--- config.mk ---
export PLATFORM = asap7
export DESIGN_NAME = wb_stage
export DESIGN_NICKNAME = d
export VERILOG_FILES = /design/src/rtl/wb_stage.sv
export SDC_FILE = /design/constraint.sdc
export NUM_CORES = 1
export LEC_CHECK = 0
export BUFFER_PORTS_ARGS = -buffer_cell BUFx2_ASAP7_75t_R
export CORE_UTILIZATION = 45
export CORNER = TC
export CTS_CLUSTER_SIZE = 28
export DETAILED_ROUTE_END_ITERATION = 16
export PLACE_DENSITY = 0.84
export SLEW_MARGIN = 30
export SYNTH_ARGS = -nofsm -noshare
export SYNTH_HDL_FRONTEND = slang
export SYNTH_SLANG_ARGS = --single-unit
--- constraint.sdc ---
# times in ps, capacitances in fF
create_clock -name clk -period 308 [get_ports clk]
set_input_delay 46.2 -clock clk [delete_from_list [all_inputs] [get_ports clk]]
set_output_delay 46.2 -clock clk [all_outputs]
set_load 3 [all_outputs]
--- src/rtl/wb_stage.sv ---
// Write-back stage: MEM/WB pipeline register, load extraction, write-back source select
// and register-file write port, with load-wait stall and misaligned-load flagging.
module wb_stage #(
  parameter int XLEN = 32
) (
  input  logic            clk,
  input  logic            rst,
  input  logic            valid_in,
  input  logic [6:0]      opcode,
  input  logic [4:0]      rd_addr,
  input  logic [XLEN-1:0] result,
  input  logic [XLEN-1:0] Data_read,
  input  logic            d_ready,
  input  logic            su,
  input  logic [1:0]      whb,
  input  logic [1:0]      wos,
  input  logic            lt,
  input  logic            ltu,
  input  logic [XLEN-1:0] PC_4,
  input  logic            flush,
  output logic            stall_MEM,
  output logic            reg_wr_en,
  output logic [4:0]      rd_WB,
  output logic [XLEN-1:0] wb_data_WB,
  output logic            misaligned_WB,
  output logic            valid_WB
);

  localparam logic [6:0] OP_LOAD   = 7'b0000011;
  localparam logic [6:0] OP_STORE  = 7'b0100011;
  localparam logic [6:0] OP_BRANCH = 7'b1100011;

  // Pick the addressed lane of the read word and extend it to the full width.
  function automatic logic [XLEN-1:0] extract_load(
    input logic [XLEN-1:0] word,
    input logic [1:0]      off,
    input logic [1:0]      size,
    input logic            sgn
  );
    logic [7:0]      byte_v;
    logic [15:0]     half_v;
    logic [XLEN-1:0] res_v;
    case (off)
      2'b00:   byte_v = word[7:0];
      2'b01:   byte_v = word[15:8];
      2'b10:   byte_v = word[23:16];
      2'b11:   byte_v = word[31:24];
      default: byte_v = word[7:0];
    endcase
    if (off[1]) begin
      half_v = word[31:16];
    end else begin
      half_v = word[15:0];
    end
    case (size)
      2'b00:   res_v = {{(XLEN-8){sgn & byte_v[7]}}, byte_v};
      2'b01:   res_v = {{(XLEN-16){sgn & half_v[15]}}, half_v};
      default: res_v = word;
    endcase
    return res_v;
  endfunction

  logic            is_load_s;
  logic            stall_s;
  logic            capture_s;
  logic            misaligned_s;
  logic            wr_en_s;
  logic [XLEN-1:0] load_data_s;
  logic [XLEN-1:0] wb_sel_s;

  logic            reg_wr_en_r;
  logic [4:0]      rd_r;
  logic [XLEN-1:0] wb_data_r;
  logic            misaligned_r;
  logic            valid_r;

  // Stall/capture decision, misalignment check and write-back source mux.
  always_comb begin
    is_load_s    = (opcode == OP_LOAD);
    stall_s      = valid_in & is_load_s & ~d_ready & ~flush;
    capture_s    = valid_in & ~stall_s & ~flush;
    misaligned_s = 1'b0;
    if (is_load_s) begin
      case (whb)
        2'b00:   misaligned_s = 1'b0;
        2'b01:   misaligned_s = result[0];
        default: misaligned_s = |result[1:0];
      endcase
    end else begin
      misaligned_s = 1'b0;
    end
    load_data_s = extract_load(Data_read, result[1:0], whb, su);
    case (wos)
      2'b00:   wb_sel_s = result;
      2'b01:   wb_sel_s = load_data_s;
      2'b10:   wb_sel_s = PC_4;
      default: wb_sel_s = {{(XLEN-1){1'b0}}, (su ? lt : ltu)};
    endcase
    wr_en_s = (opcode != OP_STORE) & (opcode != OP_BRANCH) &
              (rd_addr != 5'd0) & ~misaligned_s;
  end

  // MEM/WB register; a bubble clears the control bits and keeps the data fields.
  always_ff @(posedge clk) begin
    if (rst) begin
      reg_wr_en_r  <= 1'b0;
      rd_r         <= 5'd0;
      wb_data_r    <= {XLEN{1'b0}};
      misaligned_r <= 1'b0;
      valid_r      <= 1'b0;
    end else if (capture_s) begin
      reg_wr_en_r  <= wr_en_s;
      rd_r         <= rd_addr;
      wb_data_r    <= wb_sel_s;
      misaligned_r <= misaligned_s;
      valid_r      <= 1'b1;
    end else begin
      reg_wr_en_r  <= 1'b0;
      misaligned_r <= 1'b0;
      valid_r      <= 1'b0;
    end
  end

  assign stall_MEM     = stall_s;
  assign reg_wr_en     = reg_wr_en_r;
  assign rd_WB         = rd_r;
  assign wb_data_WB    = wb_data_r;
  assign misaligned_WB = misaligned_r;
  assign valid_WB      = valid_r;

endmodule

--- asap7_excerpts/config.mk ---
# Excerpt of asap7/config.mk
# The design's config.mk overrides what is set with ?=.
export DONT_USE_CELLS          = *x1p*_ASAP7* *xp*_ASAP7*
export DONT_USE_CELLS          += SDF* ICG*
export IO_PLACER_H             ?= M4
export IO_PLACER_V             ?= M5
export MIN_ROUTING_LAYER       ?= M2
export MIN_CLK_ROUTING_LAYER   ?= M4
export MAX_ROUTING_LAYER       ?= M7
--- asap7_excerpts/tech.lef ---
# Excerpt of asap7/lef/asap7_tech_1x_201209.lef
LAYER M1
  TYPE ROUTING ;
  DIRECTION VERTICAL ;
  PITCH 0.036 ;
  WIDTH 0.018 ;
END M1
LAYER M2
  TYPE ROUTING ;
  DIRECTION HORIZONTAL ;
  WIDTH 0.018 ;
  PITCH 0.045 0.036 ;
END M2
LAYER M3
  TYPE ROUTING ;
  DIRECTION VERTICAL ;
  PITCH 0.036 ;
  WIDTH 0.018 ;
END M3
LAYER M4
  TYPE ROUTING ;
  DIRECTION HORIZONTAL ;
  PITCH 0.048 ;
  WIDTH 0.024 ;
END M4
LAYER M5
  TYPE ROUTING ;
  DIRECTION VERTICAL ;
  PITCH 0.048 ;
  WIDTH 0.024 ;
END M5
LAYER M6
  TYPE ROUTING ;
  DIRECTION HORIZONTAL ;
  PITCH 0.064 ;
  WIDTH 0.032 ;
END M6
LAYER M7
  TYPE ROUTING ;
  DIRECTION VERTICAL ;
  PITCH 0.064 ;
  WIDTH 0.032 ;
  TYPE ROUTING ;
  DIRECTION VERTICAL ;
END M7
# Excerpt of asap7/lef/asap7sc7p5t_28_R_1x_220121a.lef
SITE asap7sc7p5t
  CLASS CORE ;
  SIZE 0.054 BY 0.270 ;
END asap7sc7p5t
--- asap7_excerpts/setRC.tcl ---
# Excerpt of asap7/setRC.tcl
# kohm/um and fF/um, for estimates until the routed wires are extracted.
set_layer_rc -layer M2 -resistance 4.62311E-02 -capacitance 1.84542E-01
set_layer_rc -layer M3 -resistance 3.63251E-02 -capacitance 1.53955E-01
set_layer_rc -layer M4 -resistance 2.03083E-02 -capacitance 1.89434E-01
set_layer_rc -layer M5 -resistance 1.93005E-02 -capacitance 1.71593E-01
set_layer_rc -layer M6 -resistance 1.18619E-02 -capacitance 1.76146E-01
set_layer_rc -layer M7 -resistance 1.25311E-02 -capacitance 1.47030E-01
set_wire_rc -signal -resistance 3.23151E-02 -capacitance 1.73323E-01
set_wire_rc -clock -resistance 5.13971E-02 -capacitance 1.44549E-01
--- asap7_excerpts/cells.lib ---
/* An excerpt, not the whole library; the values are those that the flow read. It holds, for a
   selection of cell families, the type with the most instances after synthesis (run 1). Some cells
   of the worst setup path after layout (run 1) are included. Some of that path's arcs have their
   delay table, with only the index points near the path's slews and loads. All files have the units
   and conditions of the first. Other cells, attributes and tables are omitted. */
/* asap7/lib/NLDM/asap7sc7p5t_AO_RVT_TT_nldm_211120.lib.gz */
library (asap7sc7p5t_AO_RVT_TT_nldm_211120) {
  delay_model : table_lookup;
  capacitive_load_unit (1,ff);
  leakage_power_unit : "1pW";
  time_unit : "1ps";
  voltage_unit : "1V";
  nom_temperature : 25;
  nom_voltage : 0.7;
  operating_conditions (PVT_0P7V_25C) {
    process : 1;
    temperature : 25;
    voltage : 0.7;
  }
  cell (AO21x1_ASAP7_75t_R) {
    area : 0.08748;
    leakage_power () {
      value : 121.333;
    }
    pin (Y) {
      direction : output;
      function : "(A1 * A2) + (B)";
      max_capacitance : 46.08;
    }
    pin (A1) {
      direction : input;
      capacitance : 0.556025;
    }
    pin (A2) {
      direction : input;
      capacitance : 0.57002;
    }
    pin (B) {
      direction : input;
      capacitance : 0.570737;
    }
  }
}
/* asap7/lib/NLDM/asap7sc7p5t_INVBUF_RVT_TT_nldm_220122.lib.gz */
library (asap7sc7p5t_INVBUF_RVT_TT_nldm_211120) {
  lu_table_template (delay_template_7x7_x1) {
    variable_1 : input_net_transition;
    variable_2 : total_output_net_capacitance;
  }
  cell (BUFx2_ASAP7_75t_R) {
    area : 0.0729;
    pin (Y) {
      direction : output;
      function : "A";
      max_capacitance : 92.16;
      timing () {
        related_pin : "A";
        timing_sense : positive_unate;
        timing_type : combinational;
        cell_rise (delay_template_7x7_x1) {
          index_1 ("5, 10, 20, 40");
          index_2 ("1.44, 2.88, 5.76, 11.52");
          values ( \
            "17.1391, 20.4947, 26.5415, 38.1179", \
            "18.9382, 22.2233, 28.3809, 39.8884", \
            "22.2077, 25.515, 31.5351, 43.0399", \
            "27.6291, 31.04, 37.1229, 48.6769" \
          );
        }
        cell_fall (delay_template_7x7_x1) {
          index_1 ("5, 10");
          index_2 ("1.44, 2.88");
          values ( \
            "18.469, 21.5177", \
            "20.1543, 23.2247" \
          );
        }
      }
    }
    pin (A) {
      direction : input;
      capacitance : 0.534279;
    }
  }
  cell (BUFx3_ASAP7_75t_R) {
    area : 0.08748;
    pin (Y) {
      direction : output;
      function : "A";
      max_capacitance : 92.16;
      timing () {
        related_pin : "A";
        timing_sense : positive_unate;
        timing_type : combinational;
        cell_rise (delay_template_7x7_x1) {
          index_1 ("20, 40, 80");
          index_2 ("11.52, 23.04");
          values ( \
            "34.7612, 50.1283", \
            "40.228, 55.5787", \
            "47.4627, 62.842" \
          );
        }
      }
    }
    pin (A) {
      direction : input;
      capacitance : 0.62959;
    }
  }
  cell (INVx1_ASAP7_75t_R) {
    area : 0.04374;
    pin (Y) {
      direction : output;
      function : "!A";
      max_capacitance : 46.08;
      timing () {
        related_pin : "A";
        timing_sense : negative_unate;
        timing_type : combinational;
        cell_rise (delay_template_7x7_x1) {
          index_1 ("5, 10");
          index_2 ("0.72, 1.44");
          values ( \
            "6.90715, 9.84125", \
            "8.69936, 11.6159" \
          );
        }
      }
    }
    pin (A) {
      direction : input;
      capacitance : 0.619928;
    }
  }
}
/* asap7/lib/NLDM/asap7sc7p5t_OA_RVT_TT_nldm_211120.lib.gz */
library (asap7sc7p5t_OA_RVT_TT_nldm_211120) {
  cell (OA21x2_ASAP7_75t_R) {
    area : 0.10206;
    leakage_power () {
      value : 177.822;
    }
    pin (Y) {
      direction : output;
      function : "(A1 * B) + (A2 * B)";
      max_capacitance : 92.16;
    }
    pin (A1) {
      direction : input;
      capacitance : 0.554684;
    }
    pin (A2) {
      direction : input;
      capacitance : 0.584891;
    }
    pin (B) {
      direction : input;
      capacitance : 0.572654;
    }
  }
}
/* asap7/lib/NLDM/asap7sc7p5t_SIMPLE_RVT_TT_nldm_211120.lib.gz */
library (asap7sc7p5t_SIMPLE_RVT_TT_nldm_211120) {
  lu_table_template (delay_template_7x7_x1) {
    variable_1 : input_net_transition;
    variable_2 : total_output_net_capacitance;
  }
  cell (AND2x2_ASAP7_75t_R) {
    area : 0.08748;
    leakage_power () {
      value : 149.786;
    }
    pin (Y) {
      direction : output;
      function : "(A * B)";
      max_capacitance : 92.16;
    }
    pin (A) {
      direction : input;
      capacitance : 0.483326;
    }
    pin (B) {
      direction : input;
      capacitance : 0.526322;
    }
  }
  cell (AND4x1_ASAP7_75t_R) {
    area : 0.10206;
    pin (Y) {
      direction : output;
      function : "(A * B * C * D)";
      max_capacitance : 46.08;
      timing () {
        related_pin : "C";
        timing_sense : positive_unate;
        timing_type : combinational;
        cell_rise (delay_template_7x7_x1) {
          index_1 ("20, 40, 80, 160");
          index_2 ("0.72, 1.44");
          values ( \
            "31.9729, 36.1195", \
            "35.315, 39.5005", \
            "40.4174, 44.717", \
            "48.2409, 52.7504" \
          );
        }
      }
    }
    pin (A) {
      direction : input;
      capacitance : 0.59462;
    }
    pin (B) {
      direction : input;
      capacitance : 0.552521;
    }
    pin (C) {
      direction : input;
      capacitance : 0.549304;
    }
    pin (D) {
      direction : input;
      capacitance : 0.567779;
    }
  }
  cell (AND5x1_ASAP7_75t_R) {
    area : 0.11664;
    pin (Y) {
      direction : output;
      function : "(A * B * C * D * E)";
      max_capacitance : 368.64;
      timing () {
        related_pin : "E";
        timing_sense : positive_unate;
        timing_type : combinational;
        cell_rise (delay_template_7x7_x1) {
          index_1 ("5, 10, 20");
          index_2 ("5.76, 11.52, 23.04");
          values ( \
            "60.6385, 84.1885, 129.857", \
            "61.6169, 85.1596, 130.832", \
            "63.2084, 86.7433, 132.407" \
          );
        }
      }
    }
    pin (A) {
      direction : input;
      capacitance : 0.515454;
    }
    pin (B) {
      direction : input;
      capacitance : 0.467662;
    }
    pin (C) {
      direction : input;
      capacitance : 0.466734;
    }
    pin (D) {
      direction : input;
      capacitance : 0.468173;
    }
    pin (E) {
      direction : input;
      capacitance : 0.505024;
    }
  }
}
# Yosys cells after proc, flatten, opt, wreduce, memory -nomap -nowiden
# Cells that the tools add are included.
[classes]
n_eq_ne = 9
muxes = 8
bitwise = 15
reduce_logical = 6
[ops]
columns = ["operator", "count"]
rows = [
  ["32-bit one-hot mux with 3 select lines", 1],
  ["32-bit one-hot mux with 2 select lines", 1],
  ["8-bit one-hot mux with 4 select lines", 1],
  ["16-bit 2-to-1 mux", 1],
  ["1-bit AND", 10],
  ["7-bit by 2-bit == test with 1-bit output, second input constant", 1],
  ["7-bit by 6-bit inequality test with 1-bit output, second input constant", 1],
  ["7-bit inequality test, second input constant", 1],
  ["2-bit by 1-bit == test with 1-bit output, second input constant", 3],
  ["2-bit == test, second input constant", 3],
  ["2-bit zero test", 3],
  ["1-bit NOT", 5],
  ["5-bit nonzero test", 1],
  ["2-bit OR reduction", 2],
  ["1-bit 2-to-1 mux", 3],
  ["1-bit one-hot mux with 2 select lines", 1],
]
[word_totals]
register_bits = 40
input_bits = 120
output_inout_bits = 41

# Longest topological paths before layout
# Gate-level depths: netlist (run 1).
[logic_depth]
ltp_word = 9
mapped_depth = 8
mapped_depth_nobuf = 5

# Worst setup path after synthesis (run 1)
# No wires, ideal clock.
[synth_path]
path_type = "input -> register"
start = "input result[1]"
end = "register wb_data_r[21], in the netlist wb_data_WB[21]"
arrival_ps = 230.8
t_required_ps = 301.7
slack_ps = 70.9
cell_stages = 8
path_buffers = 3
cell_sequence = "BUFx6f AND2x4 AO21x1 AO22x2 OA21x2 BUFx6f BUFx12f OA221x2"
[synth_via]
elab_chain_cells = 5
[synth_rtl]
columns = ["item", "line", "source"]
rows = [
  ["start: declaration", "11", "input logic [XLEN-1:0] result,"],
  ["2-bit == test (tied with other cells)", "43", "case (off)"],
  ["8-bit one-hot mux with 4 select lines", "43", ""],
  ["1-bit AND", "56", "2'b00: res_v = {{(XLEN-8){sgn & byte_v[7]}}, byte_v};"],
  ["32-bit one-hot mux with 2 select lines (*)", "55", "case (size)"],
  ["32-bit one-hot mux with 3 select lines (*)", "93", "case (wos)"],
  ["end signal: assignment", "108", "wb_data_r <= {XLEN{1'b0}};"],
  ["end signal: assignment", "114", "wb_data_r <= wb_sel_s;"],
  ["end: declaration", "73", "logic [XLEN-1:0] wb_data_r;"],
]
# Every way passes the cells marked *; elsewhere a longest branch is shown, timed or not.
# A chain may end at the register's enable or synchronous reset.

# Final worst setup path (run 1)
[layout_path]
start = "input opcode[4]"
end = "output stall_MEM"
[layout_via]
elab_chain_cells = 4
[layout_rtl]
columns = ["item", "line", "source"]
rows = [
  ["start: declaration", "9", "input logic [6:0] opcode,"],
  ["7-bit by 2-bit == test with 1-bit output", "79", "is_load_s = (opcode == OP_LOAD);"],
  ["1-bit AND (3 in series)", "80", "stall_s = valid_in & is_load_s & ~d_ready & ~flush;"],
  ["end: declaration", "21", "output logic stall_MEM,"],
]
# Every way passes these cells.

# The excerpt's cells in the synthesized netlist (run 1)
[synth_cell_usage]
columns = ["lib_cell", "count", "area_um2"]
rows = [
  ["AO21x1", 74, 6.474],
  ["OA21x2", 67, 6.838],
  ["AND2x2", 60, 5.249],
  ["INVx1", 53, 2.318],
  ["BUFx2", 34, 2.479],
  ["AND4x1", 2, 0.204],
  ["AND5x1", 1, 0.117],
  ["other types (20)", 142, 25.573],
  ["total", 433, 49.251],
]

# Cell delays on the worst setup path of the routed design (run 1)
# Extracted parasitics: loads include the wires, and delays are computed at the effective capacitance, not at the whole load.
[layout_launch]
path_type = "input -> output"
port_arrival_ps = 46.2
[layout_arcs]
columns = ["lib_cell", "arc", "edge_in_out", "input_wire_delay_ps", "in_slew_ps", "output_load_fF", "cell_delay_ps"]
rows = [
  ["BUFx2", "A -> Y", "fall -> fall", 0.0, 0.1, 0.73, 15.3],
  ["INVx1", "A -> Y", "fall -> rise", 0.1, 7.2, 0.56, 7.1],
  ["AND5x1", "E -> Y", "rise -> rise", 0.0, 7.8, 2.48, 47.7],
  ["BUFx3", "A -> Y", "rise -> rise", 0.2, 31.3, 12.51, 38.4],
  ["AND4x1", "C -> Y", "rise -> rise", 1.5, 43.1, 0.60, 35.0],
  ["BUFx2", "A -> Y", "rise -> rise", 0.0, 13.8, 3.33, 24.3],
]
[layout_path_end]
arrival_ps = 216.1
t_required_ps = 261.8
slack_ps = 45.7

==> results.tsv, run 1 <==
stage	metric	value	unit
sta	max_freq	3.812	GHz
sta	hold_viol_final	0	
logic_synthesis	synth_top_area_share	23.68	%
flow_run	maxCapViolCount	0	
critical_path	path_class	primary input to output pin	
power_and_ir_drop	power.density	6710	nW/um^2
critical_path	crit_buf_inv	4	
detailed_routing	wl_per_cell	2.043	um
sta	clock_skew	0	ps
critical_path	rrSetupSlack	183	ps
critical_path	crit_family	buffers and inverters	
detailed_routing	m4_length	218	um
power_and_ir_drop	peakVddDrop	3.292	mV
critical_path	crit_slowest_cell	AND5x1	
critical_path	critPathMaxStageDelay	48	ps
logic_synthesis	ys_ff_latch	40	
critical_path	cp.arrival	216	ps
floorplan	die_width	12.46	um
detailed_routing	wl_m2	448	um
sta	post-route-period-util	85.17	%
detailed_routing	drt_pass1_iterations	4	
place	dp.cells	647	
logic_synthesis	yosysSeqAreaShare	23.68	%
clock_network	clk_pin_slew	37	ps
clock_network	clock_latency	56	ps
logic_synthesis	syn-num-nets	553	
place	gpl.final_weighted_congestion	0.5812	
detailed_routing	drc	0	
detailed_routing	drt-initial-drc-count	127	
grt	grt_use_total	10.41	%
critical_path	crit_top_cell	BUFx2	
logic_synthesis	yosys-top-cells-area	DFFHQNx1 (24%), OA21x2 (14%), AO21x1 (13%)	
critical_path	worstSetupPathDepth	6	
sta	rsz0062_at_grt	no	
sta	timing.slew.headroom	66.55	%
finish	drive_gt1_share	59.48	%
detailed_routing	m3WireLength	590	um
logic_synthesis	netlist_area	49.25	um^2
grt	grt_pass1_wl	2092	um
place	portBuffers	160	
sta	setup_viol	0	
sta	tns	0	ps
clock_network	cts_sinks	40	
logic_synthesis	syn_avg_cell_area	0.1137	um^2
clock_network	hold_buffers	1	
clock_network	cts.path.max_buffers	2	
detailed_routing	ant_nets	0	
critical_path	reg2reg_from	wb_data_WB[24]	
floorplan	fp.coreArea	106.9	um^2
grt	grt_overflow	0	
status	status	finished, final reports clean	
grt	grt_start_max_net_pins	24	
sta	min_period	262.3	ps
critical_path	crit_required	262	ps
critical_path	crit_path_max_fanout	20	
sta	slew_viol_final	0	
critical_path	path_cells	BUFx2, INVx1, AND5x1, BUFx3, AND4x1, BUFx2	
clock_network	root_buffer	BUFx2	
detailed_routing	via_count	4624	
critical_path	worstSetupStartpointType	primary input	
floorplan	die_h	12.46	um
clock_network	cts_resized	0	
finish	fin_nets	699	
logic_synthesis	synth_cells	433	
floorplan	ios	161	
critical_path	r2r_end	wb_data_WB[24]	
floorplan	rows	38	
clock_network	postCtsSetupBuffers	0	
power_and_ir_drop	power.leakage	54.25	nW
logic_synthesis	synth_area_leader_cell	DFFHQNx1	
clock_network	htree_levels	2	
min_path	hold_class	primary input to flop	
clock_network	tritoncts	done	
critical_path	endpoint_kind	output pin	
sta	worst_slew_pin_slew	107.0	ps
critical_path	cp-endpoint	stall_MEM	
critical_path	crit_start	opcode[4]	
finish	diodes	0	
finish	area_growth	26.23	%
finish	fin_cells	656	
critical_path	r2r_cells	3	
detailed_routing	vias_per_cell	7.049	
detailed_routing	drt_wl_total	1340	um
clock_network	numCtsBuffers	5	
place	hpwl	1092	um
floorplan	start_util	46.06	%
grt	grt_pass1_vias	4597	
floorplan	die_area	155.3	um^2
logic_synthesis	yosysUniqueCellTypes	27	
logic_synthesis	yosys_warnings	1	
cells in the mapped netlist:
library cell / number
AO21x1: 74
OR3x1: 2
DFFHQNx1: 40
NOR2x1: 1
AND3x1: 18
AND5x1: 1
OA21x2: 67
OA221x2: 16
NOR2x2: 1
AND4x1: 2
AO221x1: 24
AO32x1: 9
AO22x2: 1
OR5x1: 1
AND2x2: 60
BUFx2: 34
OAI21x1: 2
BUFx12f: 1
BUFx4f: 1
INVx1: 53
OR2x2: 5
AOI21x1: 1
AOI221x1: 1
NAND2x1: 6
OA211x2: 9
AND2x4: 1
BUFx6f: 2
worst register-to-register path: cells and delay by family (launching register included):
kind                   cells  stage delay, ps
DFF                        1              58
AOI/OAI and AO/OA          2              45
buffers and inverters      1              16
layer usage:
layer,vias to the layer above,part of all wire [%],global-route usage (%)
M4,74,16,5.445
M3,374,44,20.29
M6,0,0,0
M5,0,6.2,3.763
M2,2333,33,21.63
M7,-,0,0
M1,1843,-,-
flip-flops by register name (all words and copies together), names as in the netlist:
register,cells
wb_data_WB,32
misaligned_WB,1
reg_wr_en,1
rd_WB,5
valid_WB,1
report_power, final:
part | internal, mW | switching [mW] | leakage (nW)
Sequential | 0.164 | 0.00303 | 8.98
Clock | 0.0346 | 0.0528 | 0.793
Combinational | 0.0863 | 0.0759 | 44.5
Total | 0.285 | 0.132 | 54.3
stage by stage:
step	cell area, um^2	setup slack (ps)	utilization (%)	power, mW	hold slack (ps)
after floorplan	49.25	70.90	-	0.2880	44.31
after global placement	61.38	27.94	57.40	0.3337	61.04
after detailed placement	61.38	22.48	57.40	0.3357	60.74
after CTS	62.17	45.22	58.14	0.4174	9.837
after global routing	62.17	39.39	58.14	0.4291	7.474
final	62.17	45.66	58.14	0.4172	10.33
worst min-delay path by stage:
stage / startpoint / to / depth (start not counted)
2_1_floorplan: rst / wb_data_WB[0] / 1
4_1_cts: opcode[5] / reg_wr_en / 3
5_1_grt: opcode[5] / reg_wr_en / 3
6_report: opcode[5] / reg_wr_en / 3
3_3_place_gp: wb_data_WB[0] / wb_data_WB[0] / 1
3_5_place_dp: wb_data_WB[0] / wb_data_WB[0] / 1
placed cells by master (no fill, tap or decap), drive strengths merged, types with 9 or more instances in the layout:
master  count
BUF       184
AO21       74
OA21       67
AND2       61
INV        54
DFFHQN     40
AO221      24
AND3       18
OA221      16
OA211       9
AO32        9
area by class of cell:
type                       instances  area [um^2]
tap                               76        2.216
clock buffer                       7       0.6415
fill                             599        44.76
timing repair buffer             177        13.14
multi-input combinational        302        32.12
clock inverter                     1      0.07290
sequential                        40        11.66
inverter                          53        2.318
logic make-up after synthesis:
| kind of cell | after synthesis | synth area share (%) |
|---|---|---|
| flip-flops | 40 | 23.68 |
| AO/OA/AOI/OAI | 204 | 47.39 |
| buffers and inverters | 91 | 11.10 |
| AND/OR/NAND/NOR | 98 | 17.82 |
No activity file was read; power rests on OpenSTA's default activity.
==> run 2: changes to the inputs <==
ABC_AREA = 1   (was default)
==> results.tsv, run 2 <==
stage	metric	value	unit
status	status	finished, final reports clean	
logic_synthesis	yosys-top-cells-area	DFFHQNx1 (25%), OAI21x1 (18%), AO22x1 (11%)	
logic_synthesis	ys_ff_latch	40	
grt	grt_use_total	9.907	%
critical_path	crit_family	simple AND/OR/NAND/NOR gates	
sta	tns	0	ps
logic_synthesis	syn_avg_cell_area	0.1163	um^2
min_path	hold_class	primary input to flop	
sta	worst_slew_pin_slew	91.86	ps
critical_path	worstSetupStartpointType	primary input	
place	gpl.final_weighted_congestion	0.5367	
logic_synthesis	yosys_warnings	1	
sta	whs	7.379	ps
detailed_routing	drc	0	
logic_synthesis	synth_compound_area_share	44.30	%
power_and_ir_drop	power.leakage	48.31	nW
detailed_routing	vias_per_cell	6.411	
power_and_ir_drop	combPwrFrac	34.9	%
detailed_routing	drt_wl_total	1201	um
logic_synthesis	yosys.area_share.simple	18.95	%
detailed_routing	drt-initial-drc-count	35	
critical_path	critPathMaxStageDelay	33	ps
sta	timing.slew.headroom	71.29	%
sta	clock_skew	0	ps
critical_path	crit_slowest_cell	AND4x1	
power_and_ir_drop	pwr-share-clk	26.9	%
clock_network	cts_sinks	40	
power_and_ir_drop	netSwitchingFraction	33.10	%
sta	min_period	218.9	ps
critical_path	cp.arrival	173	ps
grt	grt_pass1_vias	4042	
floorplan	die_width	12.26	um
detailed_routing	drt_pass1_iterations	3	
detailed_routing	ant_nets	0	
critical_path	rrSetupSlack	197	ps
power_and_ir_drop	power.density	7173	nW/um^2
logic_synthesis	yosysUniqueCellTypes	27	
sta	post-route-period-util	71.06	%
critical_path	crit_required	262	ps
grt	grt_pass1_wl	1918	um
critical_path	path_cells	BUFx2, OR3x1, NOR2x1, AND4x1, BUFx2	
floorplan	fp.coreArea	102.0	um^2
logic_synthesis	synth_cells	407	
floorplan	die_h	12.26	um
finish	area_growth	28.96	%
grt	grt_start_max_net_pins	30	
logic_synthesis	synth_comb_area_leader	compound AO/OA/AOI/OAI gates	
finish	largest_reg_flops	32	
finish	drive_gt1_share	39.96	%
logic_synthesis	synth_fa_ha_area_share	0	%
finish	diodes	0	
clock_network	hold_buffers	0	
critical_path	crit_path_max_fanout	3	
logic_synthesis	synth_xor_area_share	0	%
critical_path	crit_buf_inv	2	
logic_synthesis	synth_top_area_share	24.65	%
logic_synthesis	syn-num-nets	527	
sta	slew_viol_final	0	
place	hpwl	1042	um
floorplan	start_util	46.42	%
critical_path	path_class	primary input to output pin	
clock_network	clock_latency	56	ps
flow_run	maxCapViolCount	0	
clock_network	cts_resized	0	
power_and_ir_drop	peakVddDrop	2.810	mV
clock_network	htree_levels	2	
clock_network	clk_pin_slew	40	ps
logic_synthesis	yosysSeqAreaShare	24.65	%
sta	setup_viol	0	
critical_path	endpoint_kind	output pin	
logic_synthesis	yosysMostFrequentCell	OAI21x1	
detailed_routing	wl_per_cell	1.885	um
clock_network	tritoncts	done	
logic_synthesis	synth_area_leader_cell	DFFHQNx1	
detailed_routing	via_count	4084	
clock_network	root_buffer	BUFx2	
grt	grt_overflow	0	
finish	layout_common_cells	BUFx2 (165), OAI21x1 (73), INVx1 (59), NOR2x1 (47)	
finish	layout_commonest_cell	BUFx2	
logic_synthesis	async_reset_ff_share	0	%
logic_synthesis	synth_flop_cell	DFFHQNx1	
power_and_ir_drop	switchingPower	0.1449	mW
clock_network	cts.path.max_buffers	2	
sta	rsz0062_at_grt	no	
power_and_ir_drop	power_frac_seq	38.2	%
floorplan	ios	161	
clock_network	postCtsSetupBuffers	0	
logic_synthesis	synth_commonest_cells	OAI21x1 (73), INVx1 (60), NOR2x1 (47), AOI21x1 (40), DFFHQNx1 (40)	
power_and_ir_drop	p_int	0.2929	mW
logic_synthesis	netlist_area	47.33	um^2
floorplan	rows	37	
place	portBuffers	160	
critical_path	crit_top_cell	BUFx2	
floorplan	die_area	150.2	um^2
clock_network	numCtsBuffers	5	
sta	max_freq	4.569	GHz
finish	fin_nets	682	
sta	hold_viol_final	0	
run 2: changes by cell type after synthesis, sizes merged, moves of 37 or more:
cell / change
AO22: +37
OA21: -59
AOI21: +39
OAI21: +71
AO21: -66
NOR2: +47
run 2: cell type report:
| cell class | count | area (um^2) |
|---|---|---|
| fillers | 562 | 40.93 |
| well taps | 74 | 2.158 |
| clock inverters | 1 | 0.07290 |
| multi-input cells | 275 | 29.93 |
| flip-flops and latches | 40 | 11.66 |
| clock buffers | 7 | 1.006 |
| inverters | 65 | 3.047 |
| repair buffers | 175 | 13.15 |
run 2: worst paths after layout:
path	startpoint	end	cells past startpoint
max	opcode[5]	stall_MEM	5
min	rd_addr[2]	rd_WB[2]	3
max reg2reg	wb_data_WB[14]	wb_data_WB[14]	3
min reg2reg	rd_WB[2]	rd_WB[2]	1
run 2: logic make-up (layout without fill, tap and decap cells):
logic type             after synthesis  in the layout
DFF                                 40             40
buffers and inverters               92            248
and+or+nand+nor                     99             99
AOI/OAI and AO/OA                  176            176
run 2: metrics by stage:
stage / power (mW) / utilization [%] / std cells / setup slack (ps) / instance area, um^2
final: 0.4378 / 59.86 / 637 / 89.15 / 61.03
after global routing: 0.4511 / 59.86 / 637 / 82.99 / 61.03
after CTS: 0.4394 / 59.86 / 637 / 88.17 / 61.03
after detailed placement: 0.3272 / 58.80 / 629 / 36.27 / 59.95
after global placement: 0.3254 / 58.80 / 629 / 41.30 / 59.95
after floorplan: 0.2807 / - / 407 / 53.64 / 47.33
run 2: worst reg2reg max path, delay by kind of cell, from the launching register on:
| kind | cells | stage delay [ps] |
|---|---|---|
| flops | 1 | 57 |
| compound gates | 2 | 28 |
| buf+inv | 1 | 17 |
run 2: power groups by stage:
stage | registers, mW | logic (mW) | clock network (mW)
floorplan | 0.174 | 0.107 | 0
global placement | 0.174 | 0.151 | 0
detailed placement | 0.174 | 0.153 | 0
CTS | 0.167 | 0.153 | 0.119
global route | 0.168 | 0.160 | 0.123
finish | 0.167 | 0.153 | 0.118
run 2: layer usage:
metal  part of all wire, %  routed length (um)  vias up  global-route usage (%)
M7                       0                   0        -                       0
M6                       0                   0        0                       0
M5                     8.2                  98        0                   5.141
M4                      15                 177       81                   4.731
M3                      43                 521      298                   18.35
M2                      34                 404     2033                   20.59
M1                       -                   -     1672                       -
==> run 3: changes to the inputs <==
ABC_AREA = 0   (was 1)
clock period = 221 ps   (was 308 ps; I/O delays follow)
==> results.tsv, run 3 (synthesis gave the netlist of run 1 again) <==
stage	metric	value	unit
power_and_ir_drop	power.leakage	57.92	nW
finish	fill_cells	570	
detailed_routing	m4_length	190	um
clock_network	cts_sinks	40	
finish	fin_nets	719	
sta	rsz0062_at_grt	no	
detailed_routing	vias_per_cell	6.919	
critical_path	cp.arrival	180	ps
clock_network	tritoncts	done	
finish	area_growth	31.20	%
sta	slew_viol_final	0	
place	dp.cells	666	
sta	max_freq	4.682	GHz
clock_network	clock_latency	55	ps
place	portBuffers	160	
critical_path	r2r_cells	3	
finish	register_area	11.66	um^2
finish	fin_util	60.43	%
critical_path	crit_required	188	ps
floorplan	die_width	12.46	um
critical_path	crit_path_max_fanout	4	
critical_path	cp-endpoint	stall_MEM	
floorplan	start_util	46.06	%
grt	grt_use_total	10.45	%
detailed_routing	drt_wl_total	1350	um
detailed_routing	via_count	4677	
grt	grt_pass1_vias	4658	
critical_path	crit_top_cell	BUFx2	
critical_path	critPathMaxStageDelay	47	ps
place	gpl.final_weighted_congestion	0.5703	
detailed_routing	drt-initial-drc-count	114	
grt	grt_pass1_wl	2088	um
place	hpwl	1133	um
floorplan	rows	38	
finish	largest_reg_flops	32	
sta	clock_skew	0	ps
critical_path	crit_slowest_cell	AND5x2	
critical_path	r2r_end	wb_data_WB[19]	
critical_path	endpoint_kind	output pin	
finish	diodes	0	
finish	layout_commonest_cell	BUFx2	
critical_path	path_cells	BUFx2, INVx1, AND5x2, BUFx6f, AND4x1, BUFx2	
power_and_ir_drop	power.density	9157	nW/um^2
critical_path	path_class	primary input to output pin	
detailed_routing	drt_pass1_iterations	5	
sta	tns	0	ps
finish	final_area	64.62	um^2
floorplan	die_area	155.3	um^2
critical_path	rrSetupSlack	99	ps
sta	post-route-period-util	96.65	%
finish	multi_input_area	32.29	um^2
sta	min_period	213.6	ps
flow_run	maxCapViolCount	0	
clock_network	numCtsBuffers	5	
finish	layout_common_cells	BUFx2 (167), AO21x1 (74), OA21x2 (67), AND2x2 (60), INVx1 (53)	
grt	grt_overflow	0	
detailed_routing	wl_m2	446	um
clock_network	clk_pin_slew	36	ps
grt	grt_start_max_net_pins	24	
power_and_ir_drop	peakVddDrop	4.116	mV
sta	worst_slew_pin_slew	85.31	ps
sta	setup_viol	0	
detailed_routing	m3WireLength	610	um
min_path	hold_class	primary input to flop	
floorplan	fp.coreArea	106.9	um^2
detailed_routing	drc	0	
sta	timing.slew.headroom	73.34	%
clock_network	root_buffer	BUFx2	
detailed_routing	ant_nets	0	
critical_path	crit_start	opcode[4]	
critical_path	worstSetupStartpointType	primary input	
clock_network	htree_levels	2	
place	placed_area	63.57	um^2
finish	fin_cells	676	
sta	hold_viol_final	0	
clock_network	cts.path.max_buffers	2	
critical_path	reg2reg_from	wb_data_WB[19]	
detailed_routing	wl_per_cell	1.997	um
floorplan	ios	161	
finish	drive_gt1_share	61.00	%
floorplan	die_h	12.46	um
status	status	finished, final reports clean	
-- run 3: cell types whose count changed in the layout (fill, tap and decap cells not counted), moves of 8 or more --
cell,previous run,this run
AO21x1,8,74
AND2x2,25,60
AOI21x1,40,1
OA21x2,8,67
NOR2x1,47,1
OA221x2,0,16
AND3x1,1,18
OAI21x1,73,2
AO32x1,0,9
OA211x2,1,9
AO22x1,38,0
BUFx3,12,27
NAND2x1,17,6
AO221x1,0,24
-- run 3: layout make-up --
| class | instances | area share, % |
|---|---|---|
| clock buffers | 7 | 0.9928 |
| clock inverters | 1 | 0.1128 |
| inverters | 53 | 3.588 |
| multi-input cells | 302 | 49.98 |
| flip-flops and latches | 40 | 18.05 |
| well taps | 76 | 3.430 |
| repair buffers | 197 | 23.85 |
-- run 3: report_power, final --
group / switching, mW / internal [mW]
combinational: 0.108 / 0.129
sequential: 0.00407 / 0.229
clock: 0.0733 / 0.0483
-- run 3: how the worst min path moves through the flow --
stage / slack [ps] / cells after the start / end / from
floorplan: 31 / 1 / wb_data_WB[0] / rst
global placement: 50 / 2 / wb_data_WB[0] / rst
detailed placement: 51 / 2 / wb_data_WB[0] / rst
CTS: 3 / 3 / wb_data_WB[0] / rst
global route: 2 / 2 / rd_WB[2] / rd_addr[2]
finish: 4 / 3 / wb_data_WB[0] / rst
-- run 3: repair_timing --
item,4_1_cts,5_1_grt
gates resized for setup,1,0
setup buffers,1,0
hold buffers,1,0
endpoints found under the hold margin,1,0
setup endpoints to repair,1,0
-- run 3: critical path: cells and delay by family --
family,cells,cell delay [ps]
AND/OR/NAND/NOR,2,77
buffers and inverters,4,69
-- run 3: layer usage --
metal | vias to the layer above | part of all wire, % | track usage [%]
M1 | 1883 | - | -
M2 | 2341 | 33 | 21.14
M3 | 355 | 45 | 20.67
M4 | 94 | 14 | 4.974
M5 | 2 | 7.6 | 4.548
M6 | 2 | 0 | 0
M7 | - | 0 | 0
-- run 3: through the flow --
| step | hold slack (ps) | setup WS (ps) | power (mW) |
|---|---|---|---|
| after global routing | 2.174 | 4.987 | 0.6068 |
| final | 3.748 | 7.414 | 0.5917 |
| after CTS | 3.152 | 7.982 | 0.5913 |
| after detailed placement | 50.52 | -22.63 | 0.4783 |
| after global placement | 50.43 | -17.70 | 0.4751 |
| after floorplan | 31.26 | 0.006967 | 0.4019 |
